`src/rtl/montar_pin_var.sv`:
```
// Variable-length PIN assembler: collects keypad digits (backspace, clear, send) and publishes the PIN.
// Optional inactivity timeout is built only when PIN_TIMEOUT_EN is defined.
module montar_pin_var #(
   parameter int MAX_DIGITS     = 6,
   parameter int MIN_DIGITS     = 4,
   parameter int TIMEOUT_CYCLES = 50_000_000
) (
   input  logic                              clk,
   input  logic                              rst,
   input  logic                              key_valid,
   input  logic [3:0]                        key_code,
   output logic [4*MAX_DIGITS-1:0]           pin_digits,
   output logic [$clog2(MAX_DIGITS+1)-1:0]   pin_len,
   output logic                              pin_status,
   output logic                              pin_valid,
   output logic                              pin_err,
   output logic [$clog2(MAX_DIGITS+1)-1:0]   entry_count,
   output logic                              timeout
);

   localparam int DW = 4 * MAX_DIGITS;
   localparam int CW = $clog2(MAX_DIGITS + 1);
   localparam logic [CW-1:0] MAX_M1_C = CW'(MAX_DIGITS - 1);
   localparam logic [CW-1:0] MIN_C    = CW'(MIN_DIGITS);
   localparam logic [CW-1:0] ONE_C    = CW'(1);
   localparam logic [CW-1:0] ZERO_C   = CW'(0);
   localparam logic [DW-1:0] ALL_F_C  = {DW{1'b1}};

   typedef enum logic [1:0] {
      S_IDLE  = 2'd0,
      S_ENTRY = 2'd1,
      S_FULL  = 2'd2
   } state_t;

   state_t          state_q, state_d;
   logic            key_d1_q;
   logic            ev_q;
   logic [3:0]      code_q;
   logic [DW-1:0]   buf_q, buf_d;
   logic [CW-1:0]   cnt_q, cnt_d;
   logic [DW-1:0]   pin_digits_q, pin_digits_d;
   logic [CW-1:0]   pin_len_q, pin_len_d;
   logic            pin_status_q, pin_status_d;
   logic            pin_valid_q, pin_valid_d;
   logic            pin_err_q, pin_err_d;
   logic            timeout_q, timeout_d;

   logic            is_digit_s, is_bksp_s, is_clr_s, is_send_s, key_ev_s, expire_s;

   // The press edge is registered together with its code; decoding acts on the following edge.
   assign is_digit_s = ev_q & (code_q <= 4'd9);
   assign is_bksp_s  = ev_q & (code_q == 4'hB);
   assign is_clr_s   = ev_q & (code_q == 4'hC);
   assign is_send_s  = ev_q & (code_q == 4'hE);
   assign key_ev_s   = is_digit_s | is_bksp_s | is_clr_s | is_send_s;

`ifdef PIN_TIMEOUT_EN
   localparam int TW = $clog2(TIMEOUT_CYCLES + 1);
   localparam logic [TW-1:0] TLAST_C = TW'(TIMEOUT_CYCLES - 1);
   localparam logic [TW-1:0] TZERO_C = TW'(0);
   localparam logic [TW-1:0] TONE_C  = TW'(1);

   logic [TW-1:0] tmr_q, tmr_d;

   // A real key event at expiry takes precedence and restarts the count.
   assign expire_s = (state_q != S_IDLE) && (tmr_q == TLAST_C) && !key_ev_s;

   // Inactivity counter next value
   always_comb begin
      tmr_d = tmr_q;
      if (key_ev_s || (state_q == S_IDLE) || expire_s) begin
         tmr_d = TZERO_C;
      end else begin
         tmr_d = tmr_q + TONE_C;
      end
   end

   // Inactivity counter register
   always_ff @(posedge clk) begin
      if (!rst) begin
         tmr_q <= TZERO_C;
      end else begin
         tmr_q <= tmr_d;
      end
   end
`else
   logic unused_tmo_s;
   assign unused_tmo_s = (TIMEOUT_CYCLES == 32'sd0);
   assign expire_s     = 1'b0;
`endif

   // State and datapath registers
   always_ff @(posedge clk) begin
      if (!rst) begin
         state_q      <= S_IDLE;
         key_d1_q     <= 1'b0;
         ev_q         <= 1'b0;
         code_q       <= 4'h0;
         buf_q        <= ALL_F_C;
         cnt_q        <= ZERO_C;
         pin_digits_q <= ALL_F_C;
         pin_len_q    <= ZERO_C;
         pin_status_q <= 1'b0;
         pin_valid_q  <= 1'b0;
         pin_err_q    <= 1'b0;
         timeout_q    <= 1'b0;
      end else begin
         state_q      <= state_d;
         key_d1_q     <= key_valid;
         ev_q         <= key_valid & ~key_d1_q;
         code_q       <= key_code;
         buf_q        <= buf_d;
         cnt_q        <= cnt_d;
         pin_digits_q <= pin_digits_d;
         pin_len_q    <= pin_len_d;
         pin_status_q <= pin_status_d;
         pin_valid_q  <= pin_valid_d;
         pin_err_q    <= pin_err_d;
         timeout_q    <= timeout_d;
      end
   end

   // Next-state logic
   always_comb begin
      state_d = state_q;
      if (is_digit_s) begin
         if (state_q != S_FULL) begin
            state_d = (cnt_q == MAX_M1_C) ? S_FULL : S_ENTRY;
         end else begin
            state_d = S_FULL;
         end
      end else if (is_bksp_s) begin
         case (state_q)
            S_FULL:  state_d = S_ENTRY;
            S_ENTRY: state_d = (cnt_q == ONE_C) ? S_IDLE : S_ENTRY;
            default: state_d = state_q;
         endcase
      end else if (is_clr_s || is_send_s || expire_s) begin
         state_d = S_IDLE;
      end else begin
         state_d = state_q;
      end
   end

   // Buffer and output next values
   always_comb begin
      buf_d        = buf_q;
      cnt_d        = cnt_q;
      pin_digits_d = pin_digits_q;
      pin_len_d    = pin_len_q;
      pin_status_d = pin_status_q;
      pin_valid_d  = 1'b0;
      pin_err_d    = 1'b0;
      timeout_d    = 1'b0;
      if (is_digit_s) begin
         pin_status_d = 1'b0;
         pin_digits_d = ALL_F_C;
         if (state_q != S_FULL) begin
            buf_d = {buf_q[DW-5:0], code_q};
            cnt_d = cnt_q + ONE_C;
         end else begin
            pin_err_d = 1'b1;
         end
      end else if (is_bksp_s) begin
         if (state_q != S_IDLE) begin
            buf_d = {4'hF, buf_q[DW-1:4]};
            cnt_d = cnt_q - ONE_C;
         end else begin
            buf_d = buf_q;
         end
      end else if (is_clr_s) begin
         buf_d        = ALL_F_C;
         cnt_d        = ZERO_C;
         pin_status_d = 1'b0;
         pin_digits_d = ALL_F_C;
      end else if (is_send_s) begin
         buf_d = ALL_F_C;
         cnt_d = ZERO_C;
         if (cnt_q >= MIN_C) begin
            pin_digits_d = buf_q;
            pin_len_d    = cnt_q;
            pin_status_d = 1'b1;
            pin_valid_d  = 1'b1;
         end else begin
            pin_err_d    = 1'b1;
            pin_status_d = 1'b0;
            pin_digits_d = ALL_F_C;
         end
      end else if (expire_s) begin
         buf_d     = ALL_F_C;
         cnt_d     = ZERO_C;
         timeout_d = 1'b1;
      end else begin
         timeout_d = 1'b0;
      end
   end

   assign pin_digits  = pin_digits_q;
   assign pin_len     = pin_len_q;
   assign pin_status  = pin_status_q;
   assign pin_valid   = pin_valid_q;
   assign pin_err     = pin_err_q;
   assign entry_count = cnt_q;
   assign timeout     = timeout_q;

endmodule

```
`config.mk`:
```
export PLATFORM = asap7
export DESIGN_NAME = montar_pin_var
export DESIGN_NICKNAME = d
export VERILOG_FILES = /design/src/rtl/montar_pin_var.sv
export SDC_FILE = /design/constraint.sdc
export NUM_CORES = 1
export LEC_CHECK = 0
export ABC_AREA = 0
export BUFFER_PORTS_ARGS = -buffer_cell BUFx4_ASAP7_75t_R
export CORE_MARGIN = 1.5
export CORE_UTILIZATION = 45
export CORNER = BC
export DETAILED_ROUTE_END_ITERATION = 10
export PLACE_DENSITY = 0.71
export SETUP_SLACK_MARGIN = 50.0
export SLEW_MARGIN = 20
export SYNTH_ARGS = -nofsm -noshare
export SYNTH_HDL_FRONTEND = slang
export SYNTH_SLANG_ARGS = --single-unit
```
`constraint.sdc`:
```
# times in ps, capacitances in fF
create_clock -name clk -period 390 [get_ports clk]
set_input_delay 0 -clock clk [delete_from_list [all_inputs] [get_ports clk]]
set_output_delay 0 -clock clk [all_outputs]
set_load 5 [all_outputs]
```
`asap7_excerpts/config.mk`:
```
# Excerpt of asap7/config.mk
# A value set with ?= is a default, which the design's own settings replace.
export DONT_USE_CELLS          = *x1p*_ASAP7* *xp*_ASAP7*
export DONT_USE_CELLS          += SDF* ICG*
export MIN_ROUTING_LAYER       ?= M2
export MIN_CLK_ROUTING_LAYER   ?= M4
export MAX_ROUTING_LAYER       ?= M7
```
`asap7_excerpts/tech.lef`:
```
# Excerpt of asap7/lef/asap7_tech_1x_201209.lef
LAYER M2
  TYPE ROUTING ;
  DIRECTION HORIZONTAL ;
  WIDTH 0.018 ;
  PITCH 0.045 0.036 ;
END M2
LAYER M3
  TYPE ROUTING ;
  DIRECTION VERTICAL ;
  PITCH 0.036 ;
  WIDTH 0.018 ;
END M3
LAYER M4
  TYPE ROUTING ;
  DIRECTION HORIZONTAL ;
  PITCH 0.048 ;
  WIDTH 0.024 ;
END M4
LAYER M5
  TYPE ROUTING ;
  DIRECTION VERTICAL ;
  PITCH 0.048 ;
  WIDTH 0.024 ;
END M5
LAYER M6
  TYPE ROUTING ;
  DIRECTION HORIZONTAL ;
  PITCH 0.064 ;
  WIDTH 0.032 ;
END M6
LAYER M7
  TYPE ROUTING ;
  DIRECTION VERTICAL ;
  PITCH 0.064 ;
  WIDTH 0.032 ;
  TYPE ROUTING ;
  DIRECTION VERTICAL ;
END M7
# Excerpt of asap7/lef/asap7sc7p5t_28_R_1x_220121a.lef
SITE asap7sc7p5t
  CLASS CORE ;
  SIZE 0.054 BY 0.270 ;
END asap7sc7p5t
```
`asap7_excerpts/setRC.tcl`:
```
# Excerpt of asap7/setRC.tcl
# kohm/um and fF/um, for estimates until the routed wires are extracted.
set_layer_rc -layer M2 -resistance 4.62311E-02 -capacitance 1.84542E-01
set_layer_rc -layer M3 -resistance 3.63251E-02 -capacitance 1.53955E-01
set_layer_rc -layer M4 -resistance 2.03083E-02 -capacitance 1.89434E-01
set_layer_rc -layer M5 -resistance 1.93005E-02 -capacitance 1.71593E-01
set_layer_rc -layer M6 -resistance 1.18619E-02 -capacitance 1.76146E-01
set_layer_rc -layer M7 -resistance 1.25311E-02 -capacitance 1.47030E-01
set_wire_rc -signal -resistance 3.23151E-02 -capacitance 1.73323E-01
set_wire_rc -clock -resistance 5.13971E-02 -capacitance 1.44549E-01
```
`asap7_excerpts/cells.lib`:
```
/* Excerpt of the cell library that the flow read, with its values unchanged. Cells: for some kinds
   of gate, the type with the most instances after synthesis (run 1). It also covers part of the
   worst setup path after layout (run 1). Some of that path's arcs have their delay table, in full.
   Where several tables fit an arc's edges, the slowest sets its delay; tables that set no delay on
   this path are left out. All files have the units and conditions of the first. Other cells,
   attributes and tables are omitted. */
/* asap7/lib/NLDM/asap7sc7p5t_AO_RVT_FF_nldm_211120.lib.gz */
library (asap7sc7p5t_AO_RVT_FF_nldm_211120) {
  delay_model : table_lookup;
  capacitive_load_unit (1,ff);
  leakage_power_unit : "1pW";
  time_unit : "1ps";
  voltage_unit : "1V";
  input_threshold_pct_fall : 50;
  input_threshold_pct_rise : 50;
  nom_temperature : 0;
  nom_voltage : 0.77;
  output_threshold_pct_fall : 50;
  output_threshold_pct_rise : 50;
  slew_lower_threshold_pct_fall : 10;
  slew_lower_threshold_pct_rise : 10;
  slew_upper_threshold_pct_fall : 90;
  slew_upper_threshold_pct_rise : 90;
  operating_conditions (PVT_0P77V_0C) {
    process : 1;
    temperature : 0;
    voltage : 0.77;
  }
  lu_table_template (delay_template_7x7_x1) {
    variable_1 : input_net_transition;
    variable_2 : total_output_net_capacitance;
  }
  cell (AO32x1_ASAP7_75t_R) {
    area : 0.11664;
    leakage_power () {
      value : 81.0493;
    }
    pin (Y) {
      direction : output;
      function : "(A1 * A2 * A3) + (B1 * B2)";
      max_capacitance : 46.08;
    }
    pin (A1) {
      direction : input;
      capacitance : 0.555933;
    }
    pin (A2) {
      direction : input;
      capacitance : 0.469737;
    }
    pin (A3) {
      direction : input;
      capacitance : 0.517448;
    }
    pin (B1) {
      direction : input;
      capacitance : 0.485909;
    }
    pin (B2) {
      direction : input;
      capacitance : 0.443089;
    }
  }
  cell (AOI21x1_ASAP7_75t_R) {
    area : 0.11664;
    pin (Y) {
      direction : output;
      function : "(!A1 * !B) + (!A2 * !B)";
      max_capacitance : 23.04;
      timing () {
        related_pin : "B";
        timing_sense : negative_unate;
        timing_type : combinational;
        when : "(A1 * !A2)";
        cell_rise (delay_template_7x7_x1) {
          index_1 ("5, 10, 20, 40, 80, 160, 320");
          index_2 ("0.36, 0.72, 1.44, 2.88, 5.76, 11.52, 23.04");
          values ( \
            "6.58224, 7.57425, 9.47029, 13.229, 20.5693, 35.1955, 64.3612", \
            "8.05003, 9.04459, 10.9626, 14.6989, 22.0752, 36.696, 65.8836", \
            "10.1169, 11.4443, 13.8547, 17.8818, 25.2913, 39.8242, 68.9943", \
            "12.9424, 14.6526, 17.8209, 23.0963, 31.6689, 46.3363, 75.462", \
            "16.785, 19.029, 23.0274, 29.9133, 41.2563, 59.0409, 88.1461", \
            "22.3696, 25.2988, 30.3598, 39.3327, 54.1722, 77.5126, 113.554", \
            "30.5717, 34.2711, 40.972, 52.4448, 71.599, 102.22, 149.492" \
          );
        }
      }
    }
    pin (A1) {
      direction : input;
      capacitance : 1.23979;
    }
    pin (A2) {
      direction : input;
      capacitance : 1.08977;
    }
    pin (B) {
      direction : input;
      capacitance : 1.24162;
    }
  }
}
/* asap7/lib/NLDM/asap7sc7p5t_INVBUF_RVT_FF_nldm_220122.lib.gz */
library (asap7sc7p5t_INVBUF_RVT_FF_nldm_211120) {
  cell (INVx1_ASAP7_75t_R) {
    area : 0.04374;
    leakage_power () {
      value : 32.6162;
    }
    pin (Y) {
      direction : output;
      function : "!A";
      max_capacitance : 46.08;
    }
    pin (A) {
      direction : input;
      capacitance : 0.683716;
    }
  }
}
/* asap7/lib/NLDM/asap7sc7p5t_SIMPLE_RVT_FF_nldm_211120.lib.gz */
library (asap7sc7p5t_SIMPLE_RVT_FF_nldm_250407) {
  cell (NAND2x1_ASAP7_75t_R) {
    area : 0.08748;
    cell_leakage_power : 73.0228;
    leakage_power () {
      value : 73.0228;
    }
    pin (Y) {
      direction : output;
      function : "(!A) + (!B)";
      max_capacitance : 46.08;
    }
    pin (A) {
      direction : input;
      capacitance : 1.07898;
    }
    pin (B) {
      direction : input;
      capacitance : 1.08055;
    }
  }
}
/* asap7/lib/NLDM/asap7sc7p5t_SEQ_RVT_FF_nldm_220123.lib */
library (asap7sc7p5t_SEQ_RVT_FF_nldm_220123) {
  lu_table_template (delay_template_7x7) {
    variable_1 : input_net_transition;
    variable_2 : total_output_net_capacitance;
  }
  cell (DFFHQNx1_ASAP7_75t_R) {
    area : 0.2916;
    leakage_power () {
      value : 150.698;
    }
    pin (QN) {
      direction : output;
      function : "IQN";
      max_capacitance : 46.08;
      timing () {
        related_pin : "CLK";
        timing_sense : non_unate;
        timing_type : rising_edge;
        cell_fall (delay_template_7x7) {
          index_1 ("5, 10, 20, 40, 80, 160, 320");
          index_2 ("0.72, 1.44, 2.88, 5.76, 11.52, 23.04, 46.08");
          values ( \
            "32.221, 35.789, 41.5655, 50.4255, 65.2031, 92.4605, 145.878", \
            "33.746, 37.3171, 43.095, 51.954, 66.7169, 93.9906, 147.409", \
            "36.461, 40.0331, 45.8049, 54.6668, 69.46, 96.7046, 150.123", \
            "40.3932, 43.9543, 49.7248, 58.5865, 73.3693, 100.627, 154.045", \
            "45.564, 49.1282, 54.8955, 63.7651, 78.5317, 105.809, 159.231", \
            "52.3004, 55.8437, 61.6145, 70.4879, 85.2735, 112.537, 165.966", \
            "60.604, 64.1543, 69.9242, 78.7897, 93.5819, 120.861, 174.31" \
          );
        }
      }
    }
    pin (CLK) {
      direction : input;
      capacitance : 0.52201;
    }
    pin (D) {
      direction : input;
      capacitance : 0.62135;
    }
    ff (IQN,IQNN) {
      clocked_on : "CLK";
      next_state : "!D";
    }
  }
}
```
# ---- Cells and area after synthesis (run 1), for the excerpt's cell types
# cell_type count total_area_um2
set synth_cells_by_type {}
lappend synth_cells_by_type {DFFHQNx1 65 18.954}
lappend synth_cells_by_type {INVx1 40 1.750}
lappend synth_cells_by_type {AO32x1 38 4.432}
lappend synth_cells_by_type {NAND2x1 31 2.712}
lappend synth_cells_by_type {AOI21x1 5 0.583}
lappend synth_cells_by_type {{other types (30)} 174 17.613}
lappend synth_cells_by_type {total 353 46.044}

# ---- Worst setup path after layout (run 1), arc by arc
# Loads are pin plus wire capacitance. Wire resistance can move a delay away from a plain table lookup.
dict set report layout_path_start {
  path_kind {register to register}
  launch_clock_arrival_ps 44.2
}
# cell_type arc edge_in_out input_wire_delay_ps in_slew_ps load_fF cell_delay_ps out_arrival_ps
set layout_arcs {}
lappend layout_arcs {DFFHQNx1 {CLK to QN} {rise to fall} 0.0 21.4 9.31 63.8 108.0}
lappend layout_arcs {AO21x1 {A1 to Y} {fall to fall} 0.5 57.7 15.09 58.7 167.2}
lappend layout_arcs {AND4x2 {D to Y} {fall to fall} 2.6 83.2 2.80 33.1 202.8}
lappend layout_arcs {AOI21x1 {B to Y} {fall to rise} 0.4 12.2 18.55 54.3 257.5}
lappend layout_arcs {AND3x2 {B to Y} {rise to rise} 0.9 115.4 3.76 39.2 297.6}
lappend layout_arcs {AO22x2 {A2 to Y} {rise to rise} 0.2 19.4 0.69 19.7 317.5}
dict set report layout_capture {
  arrival_time_ps 317.5
  t_required_ps 427.6
  path_slack_ps 110.1
}

==> metrics.md, run 1 <==
| Metric | Value |
|---|---|
| Status | finished, final reports clean |
| Max-Cap Viols | 0 |
| Peak supply drop | approximately 2.0 mV |
| Simple-gate portion of the synthesized area | 0.183 |
| Fin crit share | 0.718 |
| CTS Root Cell | BUFx2 |
| Total GRT Usage | 0.0626 |
| Yosys warning total | 1 |
| Final hold vios | 0 |
| Clk Latency, worst-skew pair | between 40 and 50 ps |
| Rows | 37 |
| Syn_area_per_cell | around 0.13 um^2 |
| Pin count of the biggest net entering global routing | 41 |
| Post-route setup slack | ~110 ps |
| Area grow syn2layout | 12.3% |
| WL/cell | between 1.5 and 2 um |
| Maximum buffer depth of the clock tree | 2 |
| PD cells | ~8300 nW/um^2 |
| DR iter-0 viols | about 110 |
| Initial Util | 0.456 |
| Crit. End Element | flop |
| I/O pin total | 41 |
| Post-synth net total | 360 |
| DRC viols | 0 |
| Final Max Slew Viols | 0 |
| Routed WL | approximately 880 um |
| Vias in the first global route | around 3,000 |
| Place WS | around 110 ps |
| Leak | 36.2 nW |
| Clock Skews | about 3.6 ps |
| Inserted Clock Buffers | 9 |
| Die extent in x | 13.1 um |
| Clock slew at reported path FFs | around 22 ps |
| Post-route ant nets | 0 |
| Ant. Diodes | 0 |
| Routed via count | 3,311 |
| Chip height | between 10 and 15 um |
| Buffers added on ports | 39 |
| Relative slew slack | 0.594 |
| Yosys reg bits | 65 |
| Fraction of the mapped netlist area in adder cells | 0 |
| CTS tree | done |
| H-tree Lvls | 3 |
| Full die area | approximately 170 um^2 |
| Main combinational cell family by area after synthesis | compound AO/OA/AOI/OAI gates |
| Setup TNS Final | 0 ps |
| Critical Path AT | 317 ps |
| Number of filler cells placed in the layout | 531 |
| TritonRoute pass-1 iters | 4 |
| Nets | 394 |
| Fraction of layout cells with a size suffix above 1 | 0.332 |
| Post-Place Cells | 433 |
| Worst Path Max Fanout | 25 |
| First-pass GRT wire length | around 1500 um |
| Overflow after GRT | 0 |
| Vias per cell | 7.15 |
| RSZ-0062 raised after global routing | false |
| Fin crit period | between 200 and 300 ps |
| Post-synthesis sequential area ratio | 0.412 |
| Setup Fix Bufs, Post-CTS | 0 |
| Post_cts resized | 0 |
| Mapped Cells | about 350 |
| Post-DP HPWL | 595 um |
| Core ar. | approximately 100 um^2 |
| # setup viols final | 0 |
| Nature of the critical path startpoint | flop |
| Xor-xnor portion of the synthesized cell area | 0.00348 |
| Gpl congestion | around 0.55 |
| Fin cells | ~460 |
| Worst setup path class | reg -> reg |
| Distinct cells, synth | 35 |
| Min-delay worst type | in -> reg |
| CTS Sinks | 65 |
| Worst Tran Pin Value | 130 ps |
| Compound-Gate Fraction of Synth Area | 0.299 |
| Fmax achieved | between 3000 and 4000 MHz |
| Post-Synthesis Cell Area | about 46 um^2 |
| Worst Path Required | about 430 ps |
==> layout make-up <==
| type | count | area (um^2) | area share |
|---|---|---|---|
| inverter | 40 | 1.75 | 0.0338 |
| tap | 74 | 2.16 | 0.0417 |
| multi-input combinational | 212 | 22.4 | 0.432 |
| tie | 1 | 0.0437 | 0.000846 |
| clock buffer | 13 | 1.08 | 0.0209 |
| sequential | 65 | 19.0 | 0.366 |
| timing repair buffer | 58 | 5.39 | 0.104 |
==> layout by cell type, fill, tap and decap left out, drive strengths merged, types with 2 or more instances in the layout <==
master and n:
NAND2 32, AOI22 3, BUF 71, OA21 29, DFFHQN 65, INV 40, AOI21 5, AO32 38
OR3 3, NOR3 2, OR2 2, OA211 5, AND4 12, OAI21 23, AND3 20, AO22 2
OR4 4, AND2 13, AO21 12
==> worst max-delay path: stages, from the launching register on <==
cell and delay [ps]:
DFFHQNx1 64, AO21x1 59, AND4x2 33, AOI21x1 54
AND3x2 39, AO22x2 20
==> sequential cells by signal, summed over array words and instances, names as in the netlist <==
name         flops
buf_q           24
code_q           4
entry_count      3
ev_q             1
key_d1_q         1
pin_digits      24
pin_err          1
pin_len          3
pin_status       1
pin_valid        1
state_q          2
==> power breakdown <==
| group | internal [W] | switching (W) | total (W) |
|---|---|---|---|
| Clock | 0.0000522 | 0.0000820 | 0.000134 |
| Combinational | 0.0000144 | 0.0000243 | 0.0000387 |
| Sequential | 0.000251 | 0.00000464 | 0.000256 |
| Total | 0.000318 | 0.000111 | 0.000429 |
==> synthesized netlist by cell type <==
cell	n	area, um^2
OAI21x1	23	2.68
AND2x2	12	1.05
BUFx3	12	1.05
AO22x1	1	0.131
INVx1	40	1.75
OAI22x1	1	0.146
TIELOx1	1	0.0437
OA22x2	1	0.146
AOI221x1	1	0.204
AND3x2	2	0.204
AO32x1	38	4.43
BUFx2	20	1.46
NAND2x1	31	2.71
XNOR2x2	1	0.160
AND2x4	1	0.146
AND4x2	1	0.117
AND5x1	1	0.117
AND4x1	11	1.12
OR4x1	4	0.408
AND3x1	18	1.57
AOI22x1	3	0.437
OR3x1	3	0.262
AO21x2	1	0.102
OA211x2	5	0.583
BUFx6f	3	0.437
AOI21x1	5	0.583
NOR3x1	2	0.321
AO21x1	11	0.962
DFFHQNx1	65	19.0
AO211x2	1	0.233
OR2x2	2	0.175
NOR2x1	1	0.0875
AO22x2	1	0.146
OA21x2	29	2.96
NAND2x2	1	0.146
==> logic make-up after synthesis <==
family,count (synthesis)
and+or+nand+nor,90
DFF,65
AOI/OAI and AO/OA,121
other,1
buffers and inverters,75
xor gates and xnor gates,1
==> what timing repair did <==
action,in CTS,in global routing
hold buffers,17,0
setup endpoints to repair,0,0
hold endpoints to repair,29,0
==> layer usage <==
metal	share of wire	wire (um)	GRT usage
M6	0	0	0
M2	0.42	372	0.153
M3	0.46	401	0.109
M4	0.091	80	0.0241
M7	0	0	0
M5	0.030	26	0.0213
==> worst paths after layout <==
| path | startpoint | endpoint | slack (ps) | cells past startpoint |
|---|---|---|---|---|
| worst max-delay path | code_q[1]$_SDFF_PN0_ | entry_count[0]$_SDFFE_PN0P_ | 110 | 5 |
| worst min-delay path | rst | buf_q[0]$_SDFFE_PN1P_ | 5 | 3 |
| worst max register to register | code_q[1]$_SDFF_PN0_ | entry_count[0]$_SDFFE_PN0P_ | 110 | 5 |
| worst min register to register | buf_q[2]$_SDFFE_PN1P_ | buf_q[2]$_SDFFE_PN1P_ | 40 | 1 |
==> stage by stage <==
step	total power, W	hold WS, ps	instance area, um^2	util
after floorplan	0.000300	0.550	46.0	-
after global placement	0.000301	18.9	49.4	0.490
after detailed placement	0.000301	19.1	49.4	0.490
after CTS	0.000430	3.18	51.7	0.513
after global routing	0.000439	2.85	51.7	0.513
final	0.000429	5.47	51.7	0.513
Power figures use the tool's default switching activity.
==> inputs of run 2 (changes only) <==
- PLACE_DENSITY: 0.71 -> 0.73
- clock period: 390 -> 250 ps (I/O delays scaled with it)
==> run 2 against run 1 <==
Compared with the run above: setup slack lost 56 ps; clock skew shrank 0.093 ps; highest routed layer unchanged; final area grew 5.2%; via count grew 6.7%; register-to-register slack lost 56 ps; global-route usage grew 0.46 points; clock power grew 67%; worst hold slack gained 1.0 ps; die area is the same.
==> metrics.md, run 2 (same netlist as run 1, synthesis figures left out) <==
| Metric | Value |
|---|---|
| Fin crit period | 196 ps (-83.9 ps) |
| Clock slew at reported path FFs | 22 ps (about the same) |
| Register area | 19.0 um^2 (+0.46%) |
| Fmax achieved | 5100 MHz (+43%) |
| Clock Skews | 3.52 ps (-0.0931 ps) |
| Routed via count | 3,532 (+6.7%) |
| Most frequent cells in the layout | 59 x DFFHQNx1, 39 x BUFx4, 38 x INVx1, 38 x AO32x1, 32 x BUFx2 |
| Worst Tran Pin Value | 118 ps (-11.7 ps) |
| Ant. Diodes | 0 (unchanged) |
| Flop pwr share | 0.575 (-0.022) |
| Post-DP HPWL | 616 um (+3.6%) |
| TritonRoute pass-1 iters | 4 (unchanged) |
| Overflow after GRT | 0 (unchanged) |
| Setup TNS Final | 0 ps (unchanged) |
| Nets | 419 (+6.3%) |
| Place WS | 34.3 ps (-78.4 ps) |
| Vias per cell | 7.24 (+1.2%) |
| Chip height | 13.1 um (unchanged) |
| CTS Sinks | 65 (unchanged) |
| Max-Cap Viols | 0 (unchanged) |
| Worst setup path class | reg -> reg |
| Post-route setup slack | 54.0 ps (-56.1 ps) |
| Tot Pwr | 0.000694 W (+62%) |
| DRC viols | 0 (unchanged) |
| Area grow syn2layout | 18.2% |
| Worst-case register-to-register setup slack | 54 ps (-56 ps) |
| Worst Path Required | 282 ps (-145 ps) |
| Inserted Clock Buffers | 9 (unchanged) |
| Post-Route Utilization | 0.540 (+0.0267) |
| Power Internal | 0.000516 W (+62%) |
| Most common cell after layout, fill and taps aside | DFFHQNx1 |
| Peak supply drop | 3.25 mV (+61%) |
| Full die area | 172 um^2 (unchanged) |
| Nature of the critical path startpoint | flop |
| Routed WL | 948 um (+7.6%) |
| Total GRT Usage | 0.0673 (+0.00465) |
| Fraction of layout cells with a size suffix above 1 | 0.394 (+0.0621) |
| First-pass GRT wire length | 1530 um (+5.1%) |
| Relative slew slack | 0.631 (+0.0366) |
| Core ar. | 101 um^2 (unchanged) |
| Pin count of the biggest net entering global routing | 27 (-34%) |
| Rows | 37 (unchanged) |
| Number of filler cells placed in the layout | 527 (-0.75%) |
| Worst Path Max Fanout | 22 (-12%) |
| Switch share | 0.256 (-0.00258) |
| Area of the multi-input gates | 22.6 um^2 (+0.98%) |
| Initial Util | 0.456 (unchanged) |
| Final Max Slew Viols | 0 (unchanged) |
| # setup viols final | 0 (unchanged) |
| Fin area | 54.4 um^2 (+5.2%) |
| Leak | 39.4 nW (+9.0%) |
| Maximum buffer depth of the clock tree | 2 (unchanged) |
| I/O pin total | 41 (unchanged) |
| Status | finished, final reports clean |
| P_sw | 0.000178 W (+60%) |
| Buffers added on ports | 39 (unchanged) |
| Comb pwr share | 0.103 (+0.013) |
| WL/cell | 1.94 um (+2.1%) |
| Crit. End Element | flop |
| Min-delay worst type | in -> reg |
| CTS tree | done |
| Post-route ant nets | 0 (unchanged) |
| RSZ-0062 raised after global routing | false |
| Clk Latency, worst-skew pair | 45 ps (about the same) |
| CTS Root Cell | BUFx2 |
| Gpl congestion | 0.546 (-0.38%) |
| Die extent in x | 13.1 um (unchanged) |
| Fin crit share | 0.784 (+0.0662) |
| Clock power share | 0.323 (+0.010) |
| Vias in the first global route | 3,045 (+4.0%) |
| Final hold vios | 0 (unchanged) |
| Critical Path AT | 228 ps (-89 ps) |
| H-tree Lvls | 3 (unchanged) |
| Area after DPL | 50.1 um^2 (+1.4%) |
| DR iter-0 viols | 112 (+5.7%) |
| PD cells | 12,700 nW/um^2 (+54%) |
==> run 2: layout make-up <==
cell class,instances,share of cell area
Tie cell,1,0.000804
Multi-Input combinational cell,213,0.415
Inverter,40,0.0329
Timing Repair Buffer,82,0.141
Clock buffer,13,0.0212
Sequential cell,65,0.350
Tap cell,74,0.0396
==> run 2: power groups by stage <==
stage	combinational, W	sequential [W]	clock (W)
5_1_grt	0.0000741	0.000399	0.000241
3_5_place_dp	0.0000561	0.000415	0
4_1_cts	0.0000652	0.000399	0.000225
3_3_place_gp	0.0000559	0.000415	0
6_report	0.0000712	0.000399	0.000224
2_1_floorplan	0.0000567	0.000411	0
==> run 2: final timing paths <==
check,end,startpoint,depth (start not counted)
worst max-delay path,buf_q[23]$_SDFFE_PN1P_,code_q[3]$_SDFF_PN0_,7
worst min-delay path,code_q[2]$_SDFF_PN0_,key_code[2],5
worst max register to register,buf_q[23]$_SDFFE_PN1P_,code_q[3]$_SDFF_PN0_,7
worst min register to register,ev_q$_SDFF_PN0_,key_d1_q$_SDFF_PN0_,1
==> run 2: per-stage QoR <==
stage               hold WS (ps)  cells
floorplan                  0.550    353
global placement            19.0    440
detailed placement          18.9    440
CTS                         4.01    479
global route                2.36    488
finish                      6.49    488
==> run 2: critical path, cell delays in order (launching register included) <==
cell and delay, ps:
DFFHQNx2 43, BUFx3 18, AO21x1 18, AND4x2 31
AOI21x1 15, BUFx6f 22, AND4x1 20, OAI21x1 9
==> run 2: layer usage <==
| layer | wire (um) | GRT usage |
|---|---|---|
| M4 | 92 | 0.0227 |
| M2 | 382 | 0.159 |
| M3 | 441 | 0.123 |
| M6 | 0 | 0 |
| M7 | 0 | 0 |
| M5 | 32 | 0.0255 |
==> run 2: what timing repair did <==
action,4_1_cts,5_1_grt
pin swaps,1,2
hold endpoints to repair,29,0
setup buffers,5,9
gates resized for setup,8,6
hold buffers,20,0
setup endpoints to repair,28,27
cloned,1,0
